===== src/rtl/ex_stage_mc_if.sv =====
// ex_stage_mc_if
//   Bundles every non-clock/reset signal of the execute stage.
//   master : decode/forwarding side (drives id_*, *_fwd, flush, out_ready)
//   slave  : the execute stage itself (drives in_ready, ex_*, out_valid, busy)
//   Upstream   : in_valid/in_ready, id_func, id_ctrl, id_pc_seq, id_a, id_b,
//                id_read2, id_dest, id_fwd_a, id_fwd_b
//   Forwarding : mem_fwd, wb_fwd (sampled live while the op sits in EX)
//   Control    : flush
//   Downstream : out_valid/out_ready, ex_ctrl, ex_pc_seq, ex_read2,
//                ex_result, ex_dest
//   Status     : busy (multiplier running)
interface ex_stage_mc_if #(
  parameter int W  = 32,
  parameter int RW = 5,
  parameter int CW = 8
);
  logic          in_valid;
  logic          in_ready;
  logic [5:0]    id_func;
  logic [CW-1:0] id_ctrl;
  logic [W-1:0]  id_pc_seq;
  logic [W-1:0]  id_a;
  logic [W-1:0]  id_b;
  logic [W-1:0]  id_read2;
  logic [RW-1:0] id_dest;
  logic [1:0]    id_fwd_a;
  logic [1:0]    id_fwd_b;
  logic [W-1:0]  mem_fwd;
  logic [W-1:0]  wb_fwd;
  logic          flush;
  logic          out_valid;
  logic          out_ready;
  logic [CW-1:0] ex_ctrl;
  logic [W-1:0]  ex_pc_seq;
  logic [W-1:0]  ex_read2;
  logic [W-1:0]  ex_result;
  logic [RW-1:0] ex_dest;
  logic          busy;

  modport master (
    output in_valid, id_func, id_ctrl, id_pc_seq, id_a, id_b, id_read2,
           id_dest, id_fwd_a, id_fwd_b, mem_fwd, wb_fwd, flush, out_ready,
    input  in_ready, out_valid, ex_ctrl, ex_pc_seq, ex_read2, ex_result,
           ex_dest, busy
  );

  modport slave (
    input  in_valid, id_func, id_ctrl, id_pc_seq, id_a, id_b, id_read2,
           id_dest, id_fwd_a, id_fwd_b, mem_fwd, wb_fwd, flush, out_ready,
    output in_ready, out_valid, ex_ctrl, ex_pc_seq, ex_read2, ex_result,
           ex_dest, busy
  );
endinterface


===== src/rtl/ex_stage_mc.sv =====
// ex_stage_mc
//   Execute stage: ID/EX holding register with valid/ready handshake,
//   MEM/WB operand forwarding, flush, single-cycle MIPS ALU ops and an
//   iterative shift-add multiplier (MULT/MULTU) writing HI/LO.
//   clk_i : clock
//   rst_i : asynchronous, active-high reset
//   bus   : ex_stage_mc_if.slave (handshakes, operands, results, busy)
module ex_stage_mc #(
  parameter int         W        = 32,
  parameter int         RW       = 5,
  parameter int         CW       = 8,
  parameter logic [7:0] CTRL_RST = 8'h31
) (
  input  logic          clk_i,
  input  logic          rst_i,
  ex_stage_mc_if.slave  bus
);
  typedef enum logic [1:0] {S_IDLE, S_LOAD, S_MUL} state_e;

  localparam logic [5:0]    F_MFHI      = 6'h10;
  localparam logic [5:0]    F_MFLO      = 6'h12;
  localparam logic [5:0]    F_MULT      = 6'h18;
  localparam logic [5:0]    F_MULTU     = 6'h19;
  localparam int            CNTW        = $clog2(W);
  localparam logic [CW-1:0] CTRL_BUBBLE = CW'(CTRL_RST);

  // 32-bit MIPS ALU; unknown function codes yield zero.
  function automatic logic [31:0] alu32(input logic [5:0] f,
                                        input logic [31:0] a,
                                        input logic [31:0] b);
    case (f)
      6'h20, 6'h21: return a + b;
      6'h22, 6'h23: return a - b;
      6'h24:        return a & b;
      6'h25:        return a | b;
      6'h26:        return a ^ b;
      6'h27:        return ~(a | b);
      6'h2a:        return {31'b0, $signed(a) < $signed(b)};
      6'h2b:        return {31'b0, a < b};
      6'h04:        return b << a[4:0];
      6'h06:        return b >> a[4:0];
      6'h07:        return $signed(b) >>> a[4:0];
      default:      return 32'b0;
    endcase
  endfunction

  state_e          state_q, state_d;
  logic            v_q;
  logic [5:0]      func_q;
  logic [CW-1:0]   ctrl_q;
  logic [W-1:0]    pc_q, a_q, b_q, read2_q;
  logic [RW-1:0]   dest_q;
  logic [1:0]      fa_q, fb_q;
  logic [W-1:0]    hi_q, lo_q;
  logic [2*W-1:0]  mcand_q, acc_q;
  logic [W-1:0]    mplier_q;
  logic            neg_q;
  logic [CNTW-1:0] cnt_q;

  logic [W-1:0]    op_a, op_b, mag_a, mag_b, alu_res;
  logic [2*W-1:0]  acc_sum, prod;
  logic            is_mul, prod_neg, capture, mul_last;

  // Forwarded operands are resolved every cycle so a stalled op sees the
  // current MEM/WB values (upstream keeps them valid while stalled).
  always_comb begin
    case (fa_q)
      2'b01:   op_a = bus.mem_fwd;
      2'b10:   op_a = bus.wb_fwd;
      default: op_a = a_q;
    endcase
    case (fb_q)
      2'b01:   op_b = bus.mem_fwd;
      2'b10:   op_b = bus.wb_fwd;
      default: op_b = b_q;
    endcase
  end

  assign is_mul   = (func_q == F_MULT) || (func_q == F_MULTU);
  assign alu_res  = W'(alu32(func_q, 32'(op_a), 32'(op_b)));
  // Signed multiply runs on magnitudes; the sign is reapplied at the end.
  assign mag_a    = (func_q == F_MULT && op_a[W-1]) ? -op_a : op_a;
  assign mag_b    = (func_q == F_MULT && op_b[W-1]) ? -op_b : op_b;
  assign prod_neg = (func_q == F_MULT) && (op_a[W-1] ^ op_b[W-1]);
  assign acc_sum  = acc_q + (mplier_q[0] ? mcand_q : '0);
  assign prod     = neg_q ? -acc_sum : acc_sum;
  assign mul_last = (cnt_q == CNTW'(W - 1));

  assign bus.in_ready  = (state_q == S_IDLE) && (!v_q || bus.out_ready);
  assign bus.out_valid = v_q && (state_q == S_IDLE);
  assign bus.busy      = (state_q != S_IDLE);
  assign capture       = bus.in_valid && bus.in_ready && !bus.flush;

  always_comb begin
    state_d = state_q;
    case (state_q)
      S_IDLE: if (capture && (bus.id_func == F_MULT || bus.id_func == F_MULTU))
                state_d = S_LOAD;
      S_LOAD: state_d = S_MUL;
      S_MUL:  if (mul_last) state_d = S_IDLE;
      default: state_d = S_IDLE;
    endcase
    if (bus.flush) state_d = S_IDLE;
  end

  always_ff @(posedge clk_i or posedge rst_i) begin
    if (rst_i) begin
      state_q  <= S_IDLE;
      v_q      <= 1'b0;
      func_q   <= '0;
      ctrl_q   <= '0;
      pc_q     <= '0;
      a_q      <= '0;
      b_q      <= '0;
      read2_q  <= '0;
      dest_q   <= '0;
      fa_q     <= '0;
      fb_q     <= '0;
      hi_q     <= '0;
      lo_q     <= '0;
      mcand_q  <= '0;
      acc_q    <= '0;
      mplier_q <= '0;
      neg_q    <= 1'b0;
      cnt_q    <= '0;
    end else begin
      state_q <= state_d;
      if (bus.flush) begin
        v_q <= 1'b0;
      end else if (capture) begin
        v_q     <= 1'b1;
        func_q  <= bus.id_func;
        ctrl_q  <= bus.id_ctrl;
        pc_q    <= bus.id_pc_seq;
        a_q     <= bus.id_a;
        b_q     <= bus.id_b;
        read2_q <= bus.id_read2;
        dest_q  <= bus.id_dest;
        fa_q    <= bus.id_fwd_a;
        fb_q    <= bus.id_fwd_b;
      end else if (bus.out_valid && bus.out_ready) begin
        v_q <= 1'b0;
      end

      // A flushed multiply must leave HI/LO untouched.
      if (!bus.flush) begin
        case (state_q)
          S_LOAD: begin
            mcand_q  <= {{W{1'b0}}, mag_a};
            mplier_q <= mag_b;
            acc_q    <= '0;
            neg_q    <= prod_neg;
            cnt_q    <= '0;
          end
          S_MUL: begin
            acc_q    <= acc_sum;
            mcand_q  <= mcand_q << 1;
            mplier_q <= mplier_q >> 1;
            cnt_q    <= cnt_q + 1'b1;
            if (mul_last) begin
              hi_q <= prod[2*W-1:W];
              lo_q <= prod[W-1:0];
            end
          end
          default: ;
        endcase
      end
    end
  end

  always_comb begin
    bus.ex_result = '0;
    if (v_q) begin
      case (func_q)
        F_MFHI:           bus.ex_result = hi_q;
        F_MFLO:           bus.ex_result = lo_q;
        F_MULT, F_MULTU:  bus.ex_result = '0;
        default:          bus.ex_result = alu_res;
      endcase
    end
  end

  // Multiplies never write a GPR, so they leave with dest 0.
  assign bus.ex_dest   = (v_q && !is_mul) ? dest_q : '0;
  assign bus.ex_ctrl   = v_q ? ctrl_q : CTRL_BUBBLE;
  assign bus.ex_pc_seq = v_q ? pc_q : '0;
  assign bus.ex_read2  = v_q ? read2_q : '0;
endmodule


===== src/flat_wrapper.sv =====
// flat-port wrapper written by rule: the top's interface ports become plain ports
module ex_stage_mc_flat 
#(
  parameter int         W        = 32,
  parameter int         RW       = 5,
  parameter int         CW       = 8,
  parameter logic [7:0] CTRL_RST = 8'h31
)
  (clk_i, rst_i, bus_in_valid, bus_id_func, bus_id_ctrl, bus_id_pc_seq, bus_id_a, bus_id_b, bus_id_read2, bus_id_dest, bus_id_fwd_a, bus_id_fwd_b, bus_mem_fwd, bus_wb_fwd, bus_flush, bus_out_ready, bus_in_ready, bus_out_valid, bus_ex_ctrl, bus_ex_pc_seq, bus_ex_read2, bus_ex_result, bus_ex_dest, bus_busy);
  ex_stage_mc_if #(.W(W), .RW(RW), .CW(CW)) bus_i ();
  input  logic clk_i;
  input  logic rst_i;
  input wire logic [$bits(bus_i.in_valid)-1:0] bus_in_valid;
  input wire logic [$bits(bus_i.id_func)-1:0] bus_id_func;
  input wire logic [$bits(bus_i.id_ctrl)-1:0] bus_id_ctrl;
  input wire logic [$bits(bus_i.id_pc_seq)-1:0] bus_id_pc_seq;
  input wire logic [$bits(bus_i.id_a)-1:0] bus_id_a;
  input wire logic [$bits(bus_i.id_b)-1:0] bus_id_b;
  input wire logic [$bits(bus_i.id_read2)-1:0] bus_id_read2;
  input wire logic [$bits(bus_i.id_dest)-1:0] bus_id_dest;
  input wire logic [$bits(bus_i.id_fwd_a)-1:0] bus_id_fwd_a;
  input wire logic [$bits(bus_i.id_fwd_b)-1:0] bus_id_fwd_b;
  input wire logic [$bits(bus_i.mem_fwd)-1:0] bus_mem_fwd;
  input wire logic [$bits(bus_i.wb_fwd)-1:0] bus_wb_fwd;
  input wire logic [$bits(bus_i.flush)-1:0] bus_flush;
  input wire logic [$bits(bus_i.out_ready)-1:0] bus_out_ready;
  output wire logic [$bits(bus_i.in_ready)-1:0] bus_in_ready;
  output wire logic [$bits(bus_i.out_valid)-1:0] bus_out_valid;
  output wire logic [$bits(bus_i.ex_ctrl)-1:0] bus_ex_ctrl;
  output wire logic [$bits(bus_i.ex_pc_seq)-1:0] bus_ex_pc_seq;
  output wire logic [$bits(bus_i.ex_read2)-1:0] bus_ex_read2;
  output wire logic [$bits(bus_i.ex_result)-1:0] bus_ex_result;
  output wire logic [$bits(bus_i.ex_dest)-1:0] bus_ex_dest;
  output wire logic [$bits(bus_i.busy)-1:0] bus_busy;
  assign bus_i.in_valid = bus_in_valid;
  assign bus_i.id_func = bus_id_func;
  assign bus_i.id_ctrl = bus_id_ctrl;
  assign bus_i.id_pc_seq = bus_id_pc_seq;
  assign bus_i.id_a = bus_id_a;
  assign bus_i.id_b = bus_id_b;
  assign bus_i.id_read2 = bus_id_read2;
  assign bus_i.id_dest = bus_id_dest;
  assign bus_i.id_fwd_a = bus_id_fwd_a;
  assign bus_i.id_fwd_b = bus_id_fwd_b;
  assign bus_i.mem_fwd = bus_mem_fwd;
  assign bus_i.wb_fwd = bus_wb_fwd;
  assign bus_i.flush = bus_flush;
  assign bus_i.out_ready = bus_out_ready;
  assign bus_in_ready = bus_i.in_ready;
  assign bus_out_valid = bus_i.out_valid;
  assign bus_ex_ctrl = bus_i.ex_ctrl;
  assign bus_ex_pc_seq = bus_i.ex_pc_seq;
  assign bus_ex_read2 = bus_i.ex_read2;
  assign bus_ex_result = bus_i.ex_result;
  assign bus_ex_dest = bus_i.ex_dest;
  assign bus_busy = bus_i.busy;
  ex_stage_mc #(.W(W), .RW(RW), .CW(CW), .CTRL_RST(CTRL_RST)) u_core (.clk_i(clk_i), .rst_i(rst_i), .bus(bus_i));
endmodule

===== config.mk =====
export PLATFORM = asap7
export DESIGN_NAME = ex_stage_mc_flat
export DESIGN_NICKNAME = d
export VERILOG_FILES = /design/src/rtl/ex_stage_mc_if.sv /design/src/rtl/ex_stage_mc.sv /design/src/flat_wrapper.sv
export SDC_FILE = /design/constraint.sdc
export NUM_CORES = 2
export LEC_CHECK = 0
export ABC_CLOCK_PERIOD_IN_PS = 2090
export BUFFER_PORTS_ARGS = -buffer_cell BUFx4_ASAP7_75t_R
export CORE_ASPECT_RATIO = 1.2
export CORE_MARGIN = 0.5
export CORE_UTILIZATION = 40
export CORNER = TC
export DETAILED_ROUTE_END_ITERATION = 8
export PLACE_DENSITY_LB_ADDON = 0.3
export SKIP_CTS_REPAIR_TIMING = 1
export SYNTH_ARGS = -nofsm -noshare
export SYNTH_HDL_FRONTEND = slang
export SYNTH_SLANG_ARGS = --single-unit

===== constraint.sdc =====
# times in ps, capacitances in fF
create_clock -name clk_i -period 2090 [get_ports clk_i]
set_input_delay 104.5 -clock clk_i [delete_from_list [all_inputs] [get_ports clk_i]]
set_output_delay 104.5 -clock clk_i [all_outputs]
set_load 5 [all_outputs]

===== asap7_excerpts/config.mk =====
# Excerpt of asap7/config.mk
# The design's config.mk overrides what is set with ?=.
export DONT_USE_CELLS          = *x1p*_ASAP7* *xp*_ASAP7*
export DONT_USE_CELLS          += SDF* ICG*
export MIN_ROUTING_LAYER       ?= M2
export MIN_CLK_ROUTING_LAYER   ?= M4
export MAX_ROUTING_LAYER       ?= M7

===== asap7_excerpts/tech.lef =====
# Excerpt of asap7/lef/asap7_tech_1x_201209.lef
LAYER M2
  TYPE ROUTING ;
  DIRECTION HORIZONTAL ;
  WIDTH 0.018 ;
  PITCH 0.045 0.036 ;
END M2
LAYER M3
  TYPE ROUTING ;
  DIRECTION VERTICAL ;
  PITCH 0.036 ;
  WIDTH 0.018 ;
END M3
LAYER M4
  TYPE ROUTING ;
  DIRECTION HORIZONTAL ;
  PITCH 0.048 ;
  WIDTH 0.024 ;
END M4
LAYER M5
  TYPE ROUTING ;
  DIRECTION VERTICAL ;
  PITCH 0.048 ;
  WIDTH 0.024 ;
END M5
LAYER M6
  TYPE ROUTING ;
  DIRECTION HORIZONTAL ;
  PITCH 0.064 ;
  WIDTH 0.032 ;
END M6
LAYER M7
  TYPE ROUTING ;
  DIRECTION VERTICAL ;
  PITCH 0.064 ;
  WIDTH 0.032 ;
  TYPE ROUTING ;
  DIRECTION VERTICAL ;
END M7
# Excerpt of asap7/lef/asap7sc7p5t_28_R_1x_220121a.lef
SITE asap7sc7p5t
  CLASS CORE ;
  SIZE 0.054 BY 0.270 ;
END asap7sc7p5t

===== asap7_excerpts/setRC.tcl =====
# Excerpt of asap7/setRC.tcl
# kohm/um and fF/um, for estimates until the routed wires are extracted.
set_layer_rc -layer M2 -resistance 4.62311E-02 -capacitance 1.84542E-01
set_layer_rc -layer M3 -resistance 3.63251E-02 -capacitance 1.53955E-01
set_layer_rc -layer M4 -resistance 2.03083E-02 -capacitance 1.89434E-01
set_layer_rc -layer M5 -resistance 1.93005E-02 -capacitance 1.71593E-01
set_layer_rc -layer M6 -resistance 1.18619E-02 -capacitance 1.76146E-01
set_layer_rc -layer M7 -resistance 1.25311E-02 -capacitance 1.47030E-01
set_wire_rc -signal -resistance 3.23151E-02 -capacitance 1.73323E-01
set_wire_rc -clock -resistance 5.13971E-02 -capacitance 1.44549E-01

===== asap7_excerpts/cells.lib =====
/* Excerpt of the cell library that the flow read, with its values unchanged. Cells: for some kinds
   of gate, the type with the most instances after synthesis. It also covers part of the worst setup
   path after synthesis. Some of that path's arcs have their delay table, with only the index points
   near the path's slews and loads. Where several tables fit an arc's edges, the slowest sets its
   delay; tables that set no delay on this path are left out. Units and nominal conditions, the same
   in each file, are given once. Everything else is left out. */
/* asap7/lib/NLDM/asap7sc7p5t_AO_RVT_TT_nldm_211120.lib.gz */
library (asap7sc7p5t_AO_RVT_TT_nldm_211120) {
  delay_model : table_lookup;
  capacitive_load_unit (1,ff);
  leakage_power_unit : "1pW";
  time_unit : "1ps";
  voltage_unit : "1V";
  input_threshold_pct_fall : 50;
  input_threshold_pct_rise : 50;
  nom_temperature : 25;
  nom_voltage : 0.7;
  output_threshold_pct_fall : 50;
  output_threshold_pct_rise : 50;
  slew_lower_threshold_pct_fall : 10;
  slew_lower_threshold_pct_rise : 10;
  slew_upper_threshold_pct_fall : 90;
  slew_upper_threshold_pct_rise : 90;
  operating_conditions (PVT_0P7V_25C) {
    process : 1;
    temperature : 25;
    voltage : 0.7;
  }
  lu_table_template (delay_template_7x7_x1) {
    variable_1 : input_net_transition;
    variable_2 : total_output_net_capacitance;
  }
  cell (AO21x1_ASAP7_75t_R) {
    area : 0.08748;
    leakage_power () {
      value : 121.333;
    }
    pin (Y) {
      direction : output;
      function : "(A1 * A2) + (B)";
      timing () {
        related_pin : "A1";
        timing_sense : positive_unate;
        timing_type : combinational;
        cell_fall (delay_template_7x7_x1) {
          index_1 ("20, 40");
          index_2 ("0.72, 1.44, 2.88");
          values ( \
            "24.4273, 27.4572, 32.7291", \
            "29.9196, 33.0527, 38.3962" \
          );
        }
      }
    }
    pin (A1) {
      direction : input;
      capacitance : 0.556025;
    }
    pin (A2) {
      direction : input;
      capacitance : 0.57002;
    }
    pin (B) {
      direction : input;
      capacitance : 0.570737;
    }
  }
}
/* asap7/lib/NLDM/asap7sc7p5t_SIMPLE_RVT_TT_nldm_211120.lib.gz */
library (asap7sc7p5t_SIMPLE_RVT_TT_nldm_211120) {
  lu_table_template (delay_template_7x7_x1) {
    variable_1 : input_net_transition;
    variable_2 : total_output_net_capacitance;
  }
  cell (AND2x2_ASAP7_75t_R) {
    area : 0.08748;
    leakage_power () {
      value : 149.786;
    }
    pin (Y) {
      direction : output;
      function : "(A * B)";
      timing () {
        related_pin : "B";
        timing_sense : positive_unate;
        timing_type : combinational;
        cell_rise (delay_template_7x7_x1) {
          index_1 ("20, 40");
          index_2 ("1.44, 2.88");
          values ( \
            "24.0901, 27.6689", \
            "29.1856, 32.8519" \
          );
        }
      }
    }
    pin (A) {
      direction : input;
      capacitance : 0.483326;
    }
    pin (B) {
      direction : input;
      capacitance : 0.526322;
    }
  }
  cell (NAND2x1_ASAP7_75t_R) {
    area : 0.08748;
    leakage_power () {
      value : 91.2355;
    }
    pin (Y) {
      direction : output;
      function : "(!A) + (!B)";
    }
    pin (A) {
      direction : input;
      capacitance : 0.990183;
    }
    pin (B) {
      direction : input;
      capacitance : 0.990331;
    }
  }
  cell (NOR2x1_ASAP7_75t_R) {
    area : 0.08748;
    pin (Y) {
      direction : output;
      function : "(!A * !B)";
      timing () {
        related_pin : "A";
        timing_sense : negative_unate;
        timing_type : combinational;
        cell_rise (delay_template_7x7_x1) {
          index_1 ("20, 40");
          index_2 ("0.72, 1.44, 2.88");
          values ( \
            "13.4771, 16.6966, 22.4117", \
            "16.7342, 20.6124, 27.3509" \
          );
        }
      }
    }
    pin (A) {
      direction : input;
      capacitance : 1.00136;
    }
    pin (B) {
      direction : input;
      capacitance : 1.01718;
    }
  }
  cell (XNOR2x2_ASAP7_75t_R) {
    area : 0.16038;
    pin (Y) {
      direction : output;
      function : "(A * B) + (!A * !B)";
      timing () {
        related_pin : "B";
        timing_sense : negative_unate;
        timing_type : combinational;
        when : "!A";
        cell_fall (delay_template_7x7_x1) {
          index_1 ("10, 20, 40");
          index_2 ("1.44, 2.88");
          values ( \
            "35.6131, 39.2336", \
            "38.2382, 41.883", \
            "42.1618, 45.8018" \
          );
        }
      }
    }
    pin (A) {
      direction : input;
      capacitance : 0.972655;
    }
    pin (B) {
      direction : input;
      capacitance : 0.940348;
    }
  }
}

== Cells and area after synthesis, for the excerpt's cell types ==
{| class="wikitable"
|+ Instances and area
! cell type !! count !! area (um^2)
|-
| AO21x1 || 453 || 39.628
|-
| NAND2x1 || 453 || 39.628
|-
| AND2x2 || 424 || 37.092
|-
| NOR2x1 || 313 || 27.381
|-
| XNOR2x2 || 269 || 43.142
|-
| types not in the excerpt (44) || 3148 || 439.879
|-
| all cells || 5060 || 626.750
|}

== Worst setup path after synthesis, arc by arc ==
OpenSTA, ideal clock, no wires.

* Path kind: register -> register
* Clock arrival at the launching flip-flop: 0.0 ps

{| class="wikitable"
|+ Arc by arc
! cell type !! timing arc !! edges !! slew at the input (ps) !! load (fF) !! cell delay (ps) !! arrival at the output (ps)
|-
| DFFASRHQNx1 || CLK->QN || rise->fall || 0.0 || 2.21 || 61.2 || 61.2
|-
| BUFx4f || A->Y || fall->fall || 33.3 || 8.10 || 32.3 || 93.5
|-
| BUFx3 || A->Y || fall->fall || 18.7 || 6.99 || 28.9 || 122.4
|-
| BUFx3 || A->Y || fall->fall || 20.2 || 6.21 || 28.6 || 151.0
|-
| BUFx3 || A->Y || fall->fall || 18.6 || 9.18 || 31.3 || 182.3
|-
| BUFx3 || A->Y || fall->fall || 25.0 || 9.51 || 33.8 || 216.1
|-
| BUFx2 || A->Y || fall->fall || 25.8 || 9.39 || 40.1 || 256.3
|-
| BUFx2 || A->Y || fall->fall || 35.6 || 8.30 || 41.5 || 297.8
|-
| BUFx2 || A->Y || fall->fall || 32.3 || 7.80 || 39.6 || 337.4
|-
| NOR2x1 || A->Y || fall->rise || 30.6 || 2.00 || 21.2 || 358.6
|-
| FAx1 || B->CON || rise->fall || 30.0 || 3.00 || 37.1 || 395.7
|-
| OA21x2 || A2->Y || fall->fall || 51.2 || 0.55 || 34.5 || 430.2
|-
| (+3 left out) || - || - || - || - || - || -
|-
| AO21x1 || A1->Y || fall->fall || 21.7 || 1.89 || 29.6 || 560.4
|-
| XOR2x2 || A->Y || fall->rise || 17.8 || 0.47 || 33.8 || 594.2
|-
| AND5x1 || D->Y || rise->rise || 8.6 || 3.04 || 49.8 || 644.0
|-
| AND5x1 || D->Y || rise->rise || 36.5 || 2.59 || 52.6 || 696.6
|-
| AND2x2 || B->Y || rise->rise || 32.6 || 1.12 || 26.5 || 723.1
|-
| AND4x2 || C->Y || rise->rise || 11.1 || 5.28 || 47.8 || 770.9
|-
| AND3x1 || B->Y || rise->rise || 33.8 || 2.66 || 38.4 || 809.3
|-
| AND3x1 || B->Y || rise->rise || 29.4 || 1.20 || 30.7 || 840.0
|-
| BUFx6f || A->Y || rise->rise || 17.2 || 6.48 || 21.7 || 861.7
|-
| AO31x2 || A3->Y || rise->rise || 13.9 || 0.94 || 21.7 || 883.4
|-
| XNOR2x2 || B->Y || rise->fall || 12.1 || 0.58 || 34.0 || 917.4
|-
| OA21x2 || A2->Y || fall->fall || 9.1 || 0.56 || 22.8 || 940.1
|}

* Arrival: 940.1 ps
* Required time: 2081.6 ps
* Setup slack: 1141.5 ps

==> metrics <==
status=finished with violations; failing checks=max-slew violations; IO Count=between 300 and 400; Critical Path RT=1986 ps; Syn Std Cell Area=627 um2; M3 routed WL=between 9 and 10 mm; Yosys warnings=1; Longest Clk Path Bufs=3; DP Wirelength=around 15 mm; routed vias=slightly above 50,000; PD cells=2380 nW/um2; IO buf count=331; CP max FO=about 80; nets@finish=5,640; Cells after Synth=5,060; Final period util=0.531; 1st-pass router iterations=4; reg2reg path depth=16; Via density=8.88; pre-CTS setup slack=1101 ps; die span in y=44.4 um; RSZ-0062 raised after global routing=no; VDD IR-drop max=0.959 mV; Mapped Avg Cell Area=0.124 um2; Seq cells post-synth=~380; H-tree depth=1; Layout Cells excl Fill=5,836; # fillers=about 8,000; Synth Flop Type=DFFASRHQNx1; CTS root buf=BUFx16f; mean routed wirelength per cell=3.28 um; register area share after synthesis=0.232; most frequent cells in the layout=NAND2x1, AO21x1, AND2x2; post-layout power=1.61 mW; setup TNS=0 ps; Final setup viols=0; Fin Hold WS=33.4 ps; worst-margin pin slew=around 370 ps; CTS sink cnt=around 380; Pleak=~530 nW; first-pass GRT wire length=27.4 mm; clock slew at reported path FFs=19 ps; antenna-violating nets left=0; Rows=160; fraction of layout cells with a size suffix above 1=0.385; # DRC=0; Setup Skew=13.3 ps; crit path DAT=1005 ps; worst setup margin=981 ps; crit end category=primary output; M4 routed WL=2.04 mm; wire length on M2=between 6 and 7 mm; core area=1560 um2; share of flip-flops with an asynchronous set or reset=1.00; die area=1650 um2; Startpoint Class=register; Starting Density=0.402; gr ovfl total=0; type of the tightest min-delay check=in -> async; max-slew violation count=39; worst rel slew slack=-0.147; GRT Overall Usage=0.134; Cells after DPL=5,790; worst skew pair latency=~92 ps; pin count of the biggest net entering global routing=between 100 and 150; Netlist cell types=49; fin crit period=around 1100 ps; vias in the first global route=44,407; final hold violations=0; CTS tree=built; max-cap violation count=0; TritonCTS Buffers=25; chip width=approximately 37 um; Routability Congestion=0.650; crit path kind=reg -> out; routed wire length=~19 mm; Achievable Freq=901 MHz; DR iter-0 viols=between 1,000 and 1,500; # diodes=0; Area Overhead vs Synth=7.88%
layer usage:
metal  share of wire  vias up  GRT usage
M1                 -    18333          -
M2              0.34    29372      0.295
M3              0.51     3744      0.286
M4              0.11      390     0.0321
M5             0.041        4     0.0345
M6           0.00010        0          0
M7                 0        -          0
stage by stage:
stage | util | cell area, um2
floorplan | - | 644
global placement | 0.424 | 661
finish | 0.434 | 676
global route | 0.434 | 676
detailed placement | 0.424 | 661
CTS | 0.434 | 676
where the power goes:
part / internal (mW) / switching [mW] / total (mW) / leakage [nW]
Combinational: 0.515 / 0.573 / 1.09 / 441
Sequential: 0.229 / 0.0654 / 0.295 / 70.1
Clock: 0.131 / 0.0923 / 0.224 / 21.2
critical path, cell delays in order (launching register included):
cell	delay, ps
DFFASRHQNx1	62
BUFx3	91
OR2x2	54
AO21x1	45
AND2x2	32
BUFx3	59
INVx2	18
BUFx3	64
MAJx2	60
OA211x2	36
OA21x2	27
OA21x2	28
OA21x2	32
OA222x2	39
OA21x2	33
OA21x2	30
OA211x2	32
OR4x1	37
OA211x2	37
BUFx4	32
synth_stat cells (144+ instances only):
library cell	number	area, um2
AOI21x1	144	16.8
OA21x2	386	39.4
NAND2x1	453	39.6
AND2x2	424	37.1
AO21x1	453	39.6
OR2x2	156	13.6
XNOR2x2	269	43.1
INVx1	183	8.00
DFFASRHQNx1	384	146
NOR2x1	313	27.4
OR3x1	195	17.1
BUFx2	402	29.3
cells by family (layout without fill, tap and decap cells):
family	count (synthesis)	in the layout	share of synthesized area
adders and majority gates	106	106	0.0225
other	1	384	0.0000698
DFF	384	384	0.232
buffers and inverters	614	606	0.0641
and+or+nand+nor	1928	1928	0.281
xor gates and xnor gates	373	373	0.0955
AOI/OAI and AO/OA	1654	1654	0.304
worst paths after layout:
check / start / end / slack, ps
min in group clk_i: bus_id_pc_seq[30] / u_core.pc_q[30] / 40
worst max register to register: u_core.mplier_q[0] / u_core.hi_q[24] / 1099
worst min-delay path: rst_i / u_core.mcand_q[10] / 33
worst max-delay path: u_core.fa_q[0] / bus_ex_result[29] / 981
worst min register to register: u_core.mplier_q[20] / u_core.mplier_q[20] / 56
max in group asynchronous: rst_i / u_core.acc_q[59] / 1718
area by class of cell:
class / instances / area (um2) / share of cell area
multi-input cells: 4061 / 441 / 0.652
flip-flops and latches: 384 / 146 / 0.215
repair buffers: 378 / 38.7 / 0.0572
tie cells: 384 / 16.8 / 0.0248
clock buffers: 32 / 11.8 / 0.0175
well taps: 401 / 11.7 / 0.0173
inverters: 183 / 8.06 / 0.0119
clock inverters: 13 / 2.60 / 0.00384
flip-flops by register name (all words and copies together) (netlist names):
register / count
u_core.ctrl_q: 8
u_core.hi_q: 32
u_core.cnt_q: 5
u_core.b_q: 32
u_core.neg_q: 1
u_core.read2_q: 32
u_core.dest_q: 5
u_core.mcand_q: 64
u_core.pc_q: 32
u_core.fa_q: 2
u_core.state_q: 2
u_core.mplier_q: 32
u_core.lo_q: 32
u_core.v_q: 1
u_core.acc_q: 64
u_core.fb_q: 2
u_core.a_q: 32
u_core.func_q: 6
(Power assumes the default switching activity.)
